## src/rtl/theta_page_sequencer.sv

```systemverilog
// Walks a 64-page Keccak state slice by slice, feeding current/previous page to the
// column-parity unit and writing each result back in place.
module theta_page_sequencer #(
    parameter int NUM_PAGES = 64,
    parameter int ADDR_W    = 6,
    parameter int PAGE_W    = 25
) (
    input  logic              clk,
    input  logic              rst,
    input  logic              start,
    output logic              busy,
    output logic              done,
    output logic [ADDR_W-1:0] mem_addr,
    output logic              mem_rd,
    input  logic [0:PAGE_W-1] mem_rdata,
    output logic              mem_wr,
    output logic [0:PAGE_W-1] mem_wdata,
    output logic              cal_start,
    input  logic              cal_finish,
    output logic [0:PAGE_W-1] cur_page,
    output logic [0:PAGE_W-1] prev_page,
    input  logic [0:PAGE_W-1] parity_out
);

    localparam logic [3:0] S_IDLE    = 4'd0;
    localparam logic [3:0] S_RD_LAST = 4'd1;
    localparam logic [3:0] S_LD_LAST = 4'd2;
    localparam logic [3:0] S_RD_CUR  = 4'd3;
    localparam logic [3:0] S_LD_CUR  = 4'd4;
    localparam logic [3:0] S_CAL     = 4'd5;
    localparam logic [3:0] S_WAIT    = 4'd6;
    localparam logic [3:0] S_WR      = 4'd7;
    localparam logic [3:0] S_DONE    = 4'd8;

    localparam logic [ADDR_W-1:0] LAST_PAGE = ADDR_W'(NUM_PAGES - 1);

    logic [3:0]        state;
    logic [ADDR_W-1:0] z;
    logic [0:PAGE_W-1] cur_r;
    logic [0:PAGE_W-1] prev_r;
    logic [0:PAGE_W-1] res_r;

    always_ff @(posedge clk or negedge rst) begin
        if (!rst) begin
            state  <= S_IDLE;
            z      <= '0;
            cur_r  <= '0;
            prev_r <= '0;
            res_r  <= '0;
        end else begin
            case (state)
                S_IDLE: begin
                    if (start) begin
                        z     <= '0;
                        state <= S_RD_LAST;
                    end
                end
                S_RD_LAST: state <= S_LD_LAST;
                S_LD_LAST: begin
                    prev_r <= mem_rdata;
                    state  <= S_RD_CUR;
                end
                S_RD_CUR: state <= S_LD_CUR;
                S_LD_CUR: begin
                    cur_r <= mem_rdata;
                    state <= S_CAL;
                end
                S_CAL: state <= S_WAIT;
                // finish is only honoured here, so a level held over from the last page is never reused
                S_WAIT: begin
                    if (cal_finish) begin
                        res_r <= parity_out;
                        state <= S_WR;
                    end
                end
                S_WR: begin
                    prev_r <= cur_r;
                    if (z == LAST_PAGE) begin
                        state <= S_DONE;
                    end else begin
                        z     <= z + ADDR_W'(1);
                        state <= S_RD_CUR;
                    end
                end
                S_DONE:  state <= S_IDLE;
                default: state <= S_IDLE;
            endcase
        end
    end

    always_comb begin
        mem_addr  = '0;
        mem_rd    = 1'b0;
        mem_wr    = 1'b0;
        mem_wdata = '0;
        cal_start = 1'b0;
        case (state)
            S_RD_LAST: begin
                mem_rd   = 1'b1;
                mem_addr = LAST_PAGE;
            end
            S_RD_CUR: begin
                mem_rd   = 1'b1;
                mem_addr = z;
            end
            S_CAL: cal_start = 1'b1;
            S_WR: begin
                mem_wr    = 1'b1;
                mem_addr  = z;
                mem_wdata = res_r;
            end
            default: ;
        endcase
    end

    assign busy      = (state != S_IDLE);
    assign done      = (state == S_DONE);
    assign cur_page  = cur_r;
    assign prev_page = prev_r;

endmodule

```

## config.mk

```make
export PLATFORM = asap7
export DESIGN_NAME = theta_page_sequencer
export DESIGN_NICKNAME = d
export VERILOG_FILES = /design/src/rtl/theta_page_sequencer.sv
export SDC_FILE = /design/constraint.sdc
export NUM_CORES = 1
export LEC_CHECK = 0
export BUFFER_PORTS_ARGS = -buffer_cell BUFx2_ASAP7_75t_R
export CORE_MARGIN = 1
export CORE_UTILIZATION = 25
export CORNER = BC
export DETAILED_ROUTE_END_ITERATION = 16
export PLACE_DENSITY_LB_ADDON = 0.15
export REMOVE_ABC_BUFFERS = 1
export SLEW_MARGIN = 5
export SYNTH_ARGS = -nofsm -noshare
export SYNTH_HDL_FRONTEND = slang
export SYNTH_SLANG_ARGS = --single-unit
```

## constraint.sdc

```tcl
# times in ps, capacitances in fF
create_clock -name clk -period 190 [get_ports clk]
set_input_delay 38 -clock clk [delete_from_list [all_inputs] [get_ports clk]]
set_output_delay 38 -clock clk [all_outputs]
set_load 2 [all_outputs]
```

==> out/metrics.cfg, run 1 <==
[cells_and_area]
syn2layout_area_growth_pct = 45.2
diodes = 0
nets = 729
drive_above_1_share_pct = 44.8
stdcell_area_sq_um = 84.3
post-route-util_pct = 36.8

[timing]
fmax_mhz = 4370
worst_pin_slew_ps = 85.6
fin_worst_skew_ps = 2.91
period_needed_ps = 229
post-route-period-util_pct = 120
drv_slew = 0
final.setup.tns_ps = -1363
rsz0062_at_grt = yes
final-hold-violation-count = 0
finalWorstSetupSlack_ps = -38.8
setup_viol = 58
max_slew_margin_pct = 73.2

[clocking]
h-tree-depth = 3
cts_tree = done
root_buffer = BUFx4
cts_buffer_depth = 2
path_clk_slew_ps = 19
worstSkewPairLatency_ps = 48
clock_sinks = 85
cts_made_buffers = 9

[place]
place_ws_ps = 8.04
dp_hpwl_um = 1090
gp_congestion = 0.545
portBuffers = 139
placedInstanceArea_sq_um = 76.3

[logic_synthesis]
synth_area_sq_um = 58.1
synth-seq-cells = 85
ys_seq_area_share_pct = 55.5
synth_cells = 372
synth_warnings = 1
synth_cell_type_count = 29
avgSynthCellArea_sq_um = 0.156

[routing]
drc_errors = 0
wirelength_um = 1460
drt-pass1-iter-count = 3
vias_per_cell = 5.93
ant_nets = 0
post_drt_wl_per_cell_um = 1.85
drt_iter0_drc = 112
routed-via-count = 4687

[min_path]
min_path_type = input port to register

[setup_path]
crit_type = register to output pin
cp_max_fo = 6
worstPathArrival_ps = 191
crit_path_start_kind = register
required_ps = 152
cp-end-kind = output pin

[status]
outcome = finished, violations left
failed_checks = setup timing

[global_routing]
grt_pass1_vias = 4466
grt_first_pass_wirelength_um = 2280
track_usage_pct = 6.02
grt_start_max_net_pins = 37
overflow = 0

[power]
power.leakage_nw = 39.7
ir_worst_vdd_mv = 7.38
powerDensity_nw_per_um2 = 45700
totalPowerFinal_mw = 3.85

[die]
start_util_pct = 25.3
dieArea_sq_um = 297
std_cell_rows = 56
die_w_um = 17.2
ios = 140
die_h_um = 17.2
coreArea_sq_um = 229

[job]
drv_cap = 0

==> synth_stat cells <==
cell type / number / share of area, %
DFFASRHQNx1: 85 / 55
NOR2x1: 78 / 12
INVx1: 57 / 4.3
AO21x1: 51 / 7.7
AO222x2: 25 / 7.5
BUFx2: 14 / 1.8
BUFx3: 12 / 1.8
OAI21x1: 10 / 2.0
AND4x1: 4 / 0.70
OR3x1: 4 / 0.60
OR4x1: 4 / 0.70
XNOR2x2: 3 / 0.83
AND2x2: 2 / 0.30
AND3x1: 2 / 0.30
AO32x1: 2 / 0.40
BUFx6f: 2 / 0.50
INVx2: 2 / 0.20
NAND2x1: 2 / 0.30
OA211x2: 2 / 0.40
OAI22x1: 2 / 0.50
AND2x4: 1 / 0.25
AND5x2: 1 / 0.50
AO21x2: 1 / 0.18
AO33x2: 1 / 0.25
AOI21x1: 1 / 0.20
BUFx4f: 1 / 0.20
INVx3: 1 / 0.13
OR3x2: 1 / 0.18
TIEHIx1: 1 / 0.075
==> power by group <==
group          leakage [nW]  internal [mW]  switching, mW
logic                  29.1           1.13           1.03
clock network          1.09          0.155          0.237
registers              9.56           1.08          0.225
total                  39.7           2.36           1.50
==> placed cells by master (no fill, tap or decap), types with 3 or more instances in the layout <==
| master | Yosys | final |
|---|---|---|
| BUFx2 | 14 | 164 |
| XNOR2x2 | 3 | 3 |
| INVx4 | 0 | 4 |
| NOR2x1 | 78 | 69 |
| AO222x2 | 25 | 25 |
| BUFx6f | 2 | 18 |
| NOR2x2 | 0 | 9 |
| OR4x1 | 4 | 3 |
| OAI21x1 | 10 | 10 |
| DFFASRHQNx1 | 85 | 85 |
| INVx1 | 57 | 56 |
| BUFx4 | 0 | 9 |
| TIEHIx1 | 1 | 85 |
| BUFx3 | 12 | 54 |
| OR3x1 | 4 | 4 |
| INVx5 | 0 | 3 |
| AO21x1 | 51 | 51 |
==> path summary, 6_finish.rpt <==
path / slack [ps] / depth (start not counted) / start / end
max in group asynchronous: 114 / 3 / rst / res_r[12]
min: 4 / 2 / mem_rdata[2] / cur_page[2]
min in group asynchronous: 8 / 2 / rst / prev_page[21]
max: -39 / 5 / state[3] / mem_wdata[6]
max reg2reg: -6 / 7 / state[3] / prev_page[17]
min reg2reg: 45 / 1 / z[5] / z[5]
==> kinds of logic after synthesis <==
kind of cell              Yosys count  share of synthesized area (%)
DFF                                85                           55.5
and+or+nand+nor                    99                           15.6
xor gates and xnor gates            3                          0.828
other                               1                         0.0753
buffers and inverters              89                           8.89
AOI/OAI and AO/OA                  95                           19.2
==> registers in the layout, indices dropped and copies added, names as in the netlist <==
signal     cells
prev_page     25
z              6
cur_page      25
res_r         25
state          4
==> per-layer routing <==
metal,routed length (um),track usage [%],vias to the layer above
M1,-,-,1755
M2,586,13.5,2563
M3,697,11.5,267
M4,102,2.16,102
M5,76,2.53,0
M6,0,0,0
M7,0,0,-
==> metrics by stage <==
step	hold slack [ps]	cells
after floorplan	21.1	427
after global placement	45.2	711
after detailed placement	45.2	711
after CTS	0.0570	764
final	3.85	790
after global routing	0.0596	790
==> cell type report <==
class	count	area (sq um)
Clock buffer	11	1.17
Clock inverter	3	0.277
Fill cell	1176	145
Inverter	60	2.83
Multi-Input combinational cell	197	21.2
Sequential cell	85	32.2
Tap cell	112	3.27
Tie cell	85	3.72
Timing Repair Buffer	237	19.6
==> worst max-delay path: stages, from the launching register on <==
cell and delay, ps:
DFFASRHQNx1 44, INVx1 10, OR4x2 40, BUFx4f 22, NOR2x1 8, BUFx2 16
==> repair_timing <==
item,in CTS,in global routing
gates cloned,1,1
pin swaps,5,3
endpoints found under the hold margin,48,18
resized for setup,36,28
setup buffers,7,7
hold buffers,31,18
endpoints found under the setup margin,36,77
Power figures use the tool's default switching activity.
==> run 2, diff against run 1 <==
CORE_UTILIZATION = 47   (was 25)
PLACE_DENSITY = 0.83   (was unset)
PLACE_DENSITY_LB_ADDON = unset   (was 0.15)
==> out/metrics.cfg, run 2 (same netlist as run 1, synthesis figures left out) <==
[routing]
drt_iter0_drc = 124
post_drt_wl_per_cell_um = 1.78
drc_errors = 0
routed-via-count = 4609
wirelength_um = 1310
vias_per_cell = 6.23
ant_nets = 0
drt-pass1-iter-count = 4

[timing]
finalWorstSetupSlack_ps = -41.3
fin_worst_skew_ps = 3.68
rsz0062_at_grt = yes
fmax_mhz = 4320
max_slew_margin_pct = 77.9
period_needed_ps = 231
final-hold-violation-count = 0
drv_slew = 0
setup_viol = 45
post-route-period-util_pct = 122
fin_hold_ws_ps = 1.45
worst_pin_slew_ps = 70.9

[setup_path]
cp_max_fo = 12
required_ps = 152
critical_path.cell_chain = INVx2 -> OR4x2 -> BUFx10 -> NOR2x1 -> BUFx2
crit_family = flip-flops
cp_num_buf_inv = 3
slowest_stage = DFFASRHQNx1
worstPathArrival_ps = 193
crit_type = register to output pin
crit_path_start_kind = register
cp-end-kind = output pin
slowest_delay_ps = 47

[cells_and_area]
syn2layout_area_growth_pct = 39.7
diodes = 0
multi_input_comb_area_sq_um = 20.7
instances_no_fill = 740
nFillCells = 564
nets = 709
layout_common_cells = 168 x BUFx2, 85 x DFFASRHQNx1, 85 x TIEHIx1, 77 x NOR2x1, 55 x INVx1
seqCellArea_sq_um = 32.2
drive_above_1_share_pct = 42.1
final_common_cell = BUFx2

[die]
ios = 140
die_w_um = 13.1
std_cell_rows = 40
die_h_um = 13.1
coreArea_sq_um = 120
start_util_pct = 48.6
dieArea_sq_um = 172

[status]
failed_checks = setup timing
outcome = finished, violations left

[clocking]
cts_made_buffers = 9
path_clk_slew_ps = 20
root_buffer = BUFx4
clock_sinks = 85
cts_buffer_depth = 2
h-tree-depth = 3
worstSkewPairLatency_ps = 48
cts_tree = done

[power]
power.leakage_nw = 37.5
ir_worst_vdd_mv = 21.7
powerDensity_nw_per_um2 = 46200

[place]
gp_congestion = 0.542
dp_hpwl_um = 958
placed_cells_incl_taps = 673
portBuffers = 139

[global_routing]
overflow = 0
grt_start_max_net_pins = 31
grt_first_pass_wirelength_um = 2070
grt_pass1_vias = 4331
track_usage_pct = 9.03

[min_path]
min_path_type = input port to register

[job]
drv_cap = 0

-- run 2: cell count changes in the layout (fill, tap and decap cells not counted), moves of 2 or more --
cell	before	now
BUFx3	54	32
BUFx10	0	2
AND4x1	2	4
AND4x2	2	0
BUFx6f	18	12
INVx3	0	2
NOR2x2	9	1
BUFx4f	1	3
NOR2x1	69	77
BUFx2	164	168
INVx2	0	3
-- run 2: worst register-to-register path, stage delays in order, from the launching register on --
cell	delay, ps
DFFASRHQNx1	49
BUFx6f	19
BUFx3	15
BUFx3	13
AND5x2	35
BUFx10	25
NOR2x1	19
AO21x1	17
-- run 2: power breakdown --
group / leakage (nW) / total (mW) / internal [mW] / switching, mW
Combinational: 26.8 / 2.06 / 1.06 / 0.999
Sequential: 9.56 / 1.29 / 1.08 / 0.216
Clock: 1.19 / 0.398 / 0.160 / 0.238
Total: 37.5 / 3.75 / 2.29 / 1.45
-- run 2: cell type report --
class,count,area share (%)
tap,80,2.88
tie,85,4.58
clock buffer,11,1.44
inverter,60,3.41
multi-input combinational,197,25.6
timing repair buffer,217,21.9
sequential,85,39.7
clock inverter,5,0.521
-- run 2: layer usage --
metal / share of wire (%) / up-vias / global-route usage, % / wire length [um]
M3: 50 / 347 / 17.6 / 659
M6: 0 / 0 / 0 / 0
M2: 34 / 2445 / 19.5 / 443
M7: 0 / - / 0 / 0
M5: 6.4 / 0 / 4.59 / 84
M4: 9.5 / 100 / 2.96 / 125
M1: - / 1717 / - / -
-- run 2: stage by stage --
stage / utilization, % / TNS (ps) / instance area [sq um] / power (mW) / worst slack (ps)
2_1_floorplan: - / -7783 / 59.3 / 2.60 / -128
3_3_place_gp: 62.5 / 0 / 74.7 / 3.17 / 7.72
3_5_place_dp: 62.5 / 0 / 74.7 / 3.20 / 4.78
4_1_cts: 64.8 / -1323 / 77.4 / 3.66 / -41.5
5_1_grt: 67.9 / -1606 / 81.1 / 3.88 / -48.3
6_report: 67.9 / -1317 / 81.1 / 3.75 / -41.3
-- run 2: path summary, 6_finish.rpt --
path                            endpoint  slack [ps]  cells after the start           from
min                         cur_page[10]           1                      2  mem_rdata[10]
min in group asynchronous   prev_page[3]           7                      2            rst
max                        mem_wdata[10]         -41                      5       state[3]
max reg2reg                    res_r[15]          -5                      7       state[0]
min reg2reg                         z[5]          46                      1           z[5]
max in group asynchronous      res_r[15]         124                      3            rst
-- run 2: what timing repair did --
| item | CTS | global route |
|---|---|---|
| setup buffers | 4 | 7 |
| cloned | 1 | 0 |
| gates resized for setup | 27 | 6 |
| endpoints found under the setup margin | 36 | 48 |
| hold buffers | 2 | 37 |
| pin swaps | 4 | 2 |
| hold endpoints to repair | 17 | 37 |
==> run 3, diff against run 2 <==
BUFFER_PORTS_ARGS = unset   (was -buffer_cell BUFx2_ASAP7_75t_R)
CORE_UTILIZATION = 50   (was 47)
DONT_BUFFER_PORTS = 1   (was unset)
PLACE_DENSITY = 0.81   (was 0.83)
==> out/metrics.cfg, run 3 (same netlist as run 1, synthesis figures left out) <==
[status]
outcome = finished, violations left
failed_checks = setup timing

[timing]
fmax_mhz = 4490
post-route-period-util_pct = 117
max_slew_margin_pct = 52.6
worst_pin_slew_ps = 152
final-hold-violation-count = 0
final.setup.tns_ps = -1158
finalWorstSetupSlack_ps = -32.5
fin_worst_skew_ps = 3.15
drv_slew = 0
setup_viol = 74
period_needed_ps = 222
fin_hold_ws_ps = 1.23
rsz0062_at_grt = yes

[global_routing]
grt_pass1_vias = 4045
overflow = 0
grt_start_max_net_pins = 86
track_usage_pct = 9.73
grt_first_pass_wirelength_um = 2030

[place]
portBuffers = 0
gp_congestion = 0.560
placed_cells_incl_taps = 523
dp_hpwl_um = 835
placedInstanceArea_sq_um = 63.7
place_ws_ps = -9.34

[setup_path]
worstPathArrival_ps = 184
crit_type = register to output pin
r2r_slack_ps = -7
required_ps = 152
slowest_delay_ps = 50
cp-end-kind = output pin
rr_worst_depth = 9
crit_path_start_kind = register
slowest_stage = DFFASRHQNx1
r2r_end = res_r[8]
r2r_start = state[2]
critical_path.cell_chain = OR4x2 -> BUFx10 -> NOR2x2
cp_max_fo = 13

[power]
ir_worst_vdd_mv = 17.7
seqPwrFrac_pct = 35.0
powerDensity_nw_per_um2 = 47800
power.leakage_nw = 38.7
clockPowerShare_pct = 10.8
p_comb_share_pct = 54.1
intPower_mw = 2.27
p_switching_mw = 1.56
swShare_pct = 40.8

[cells_and_area]
syn2layout_area_growth_pct = 37.8
stdcell_area_sq_um = 80.0
drive_above_1_share_pct = 41.3
nets = 638
layout_common_cells = 89 x BUFx2, 85 x DFFASRHQNx1, 85 x TIEHIx1, 54 x INVx1, 51 x AO21x1
final_common_cell = BUFx2
diodes = 0
instances_no_fill = 667

[clocking]
cts_made_buffers = 9
path_clk_slew_ps = 22
root_buffer = BUFx4
cts_buffer_depth = 2
h-tree-depth = 3
worstSkewPairLatency_ps = 48
clock_sinks = 85
cts_tree = done

[die]
std_cell_rows = 39
dieArea_sq_um = 163
die_h_um = 12.8
start_util_pct = 51.3
ios = 140
coreArea_sq_um = 113
die_w_um = 12.8

[routing]
wl_m4_um = 177
drt_iter0_drc = 79
route.m3.wl_um = 739
drt-pass1-iter-count = 4
vias_per_cell = 6.77
wirelength_um = 1450
routed-via-count = 4518
post_drt_wl_per_cell_um = 2.18
wl_m2_um = 441
drc_errors = 0
ant_nets = 0

[min_path]
hp-start = mem_rdata[2]
hold-path-cell-count = 2
min_path_type = input port to register
holdPathEnd = cur_page[2]

[job]
drv_cap = 0

## run 3: cell types whose count changed in the layout (fill, tap and decap cells not counted), sizes merged
cell / previous run / this run
INV: 65 / 66
BUF: 228 / 155
OAI21: 10 / 11
## run 3: repair_timing
action	4_1_cts	5_1_grt
gates cloned	3	11
setup buffers	12	13
endpoints found under the hold margin	161	14
pin swaps	13	12
hold buffers	75	14
endpoints found under the setup margin	60	100
## run 3: cell type report
cell class / count / area, sq um
clock inverters: 6 / 0.539
well taps: 78 / 2.27
multi-input cells: 198 / 23.0
flip-flops and latches: 85 / 32.2
clock buffers: 10 / 1.09
fillers: 503 / 33.1
repair buffers: 145 / 14.4
tie cells: 85 / 3.72
inverters: 60 / 2.78
## run 3: routing by layer
layer / global-route usage (%) / part of all wire (%)
M2: 20.0 / 30
M3: 19.9 / 51
M4: 3.42 / 12
M5: 4.77 / 6.5
M6: 0 / 0
M7: 0 / 0
## run 3: power by group through the flow
| stage | logic (mW) | clock network [mW] | registers, mW |
|---|---|---|---|
| 3_5_place_dp | 1.53 | 0 | 1.32 |
| 2_1_floorplan | 1.27 | 0 | 1.33 |
| 6_report | 2.07 | 0.415 | 1.34 |
| 4_1_cts | 1.75 | 0.415 | 1.29 |
| 3_3_place_gp | 1.51 | 0 | 1.31 |
| 5_1_grt | 2.15 | 0.435 | 1.36 |
## run 3: how the worst max path moves through the flow
stage               startpoint             to  slack, ps  cells after the start
floorplan             state[3]           z[1]       -128                      5
global placement      state[1]   prev_page[0]         -7                      4
detailed placement    state[1]  prev_page[19]         -9                      4
CTS                   state[3]         mem_wr        -33                      5
global route          state[3]  mem_wdata[17]        -37                      5
finish                state[0]  mem_wdata[22]        -32                      3
## run 3: per-stage QoR
step	power, mW	utilization (%)
floorplan	2.60	-
global placement	2.82	56.3
detailed placement	2.85	56.3
CTS	3.45	64.6
global route	3.94	70.7
finish	3.83	70.7
## run 3: worst max-delay path, delay by kind of cell (launching register included)
kind | cells | cell delay (ps)
DFF | 1 | 50
and+or+nand+nor | 2 | 52
buffers and inverters | 1 | 25
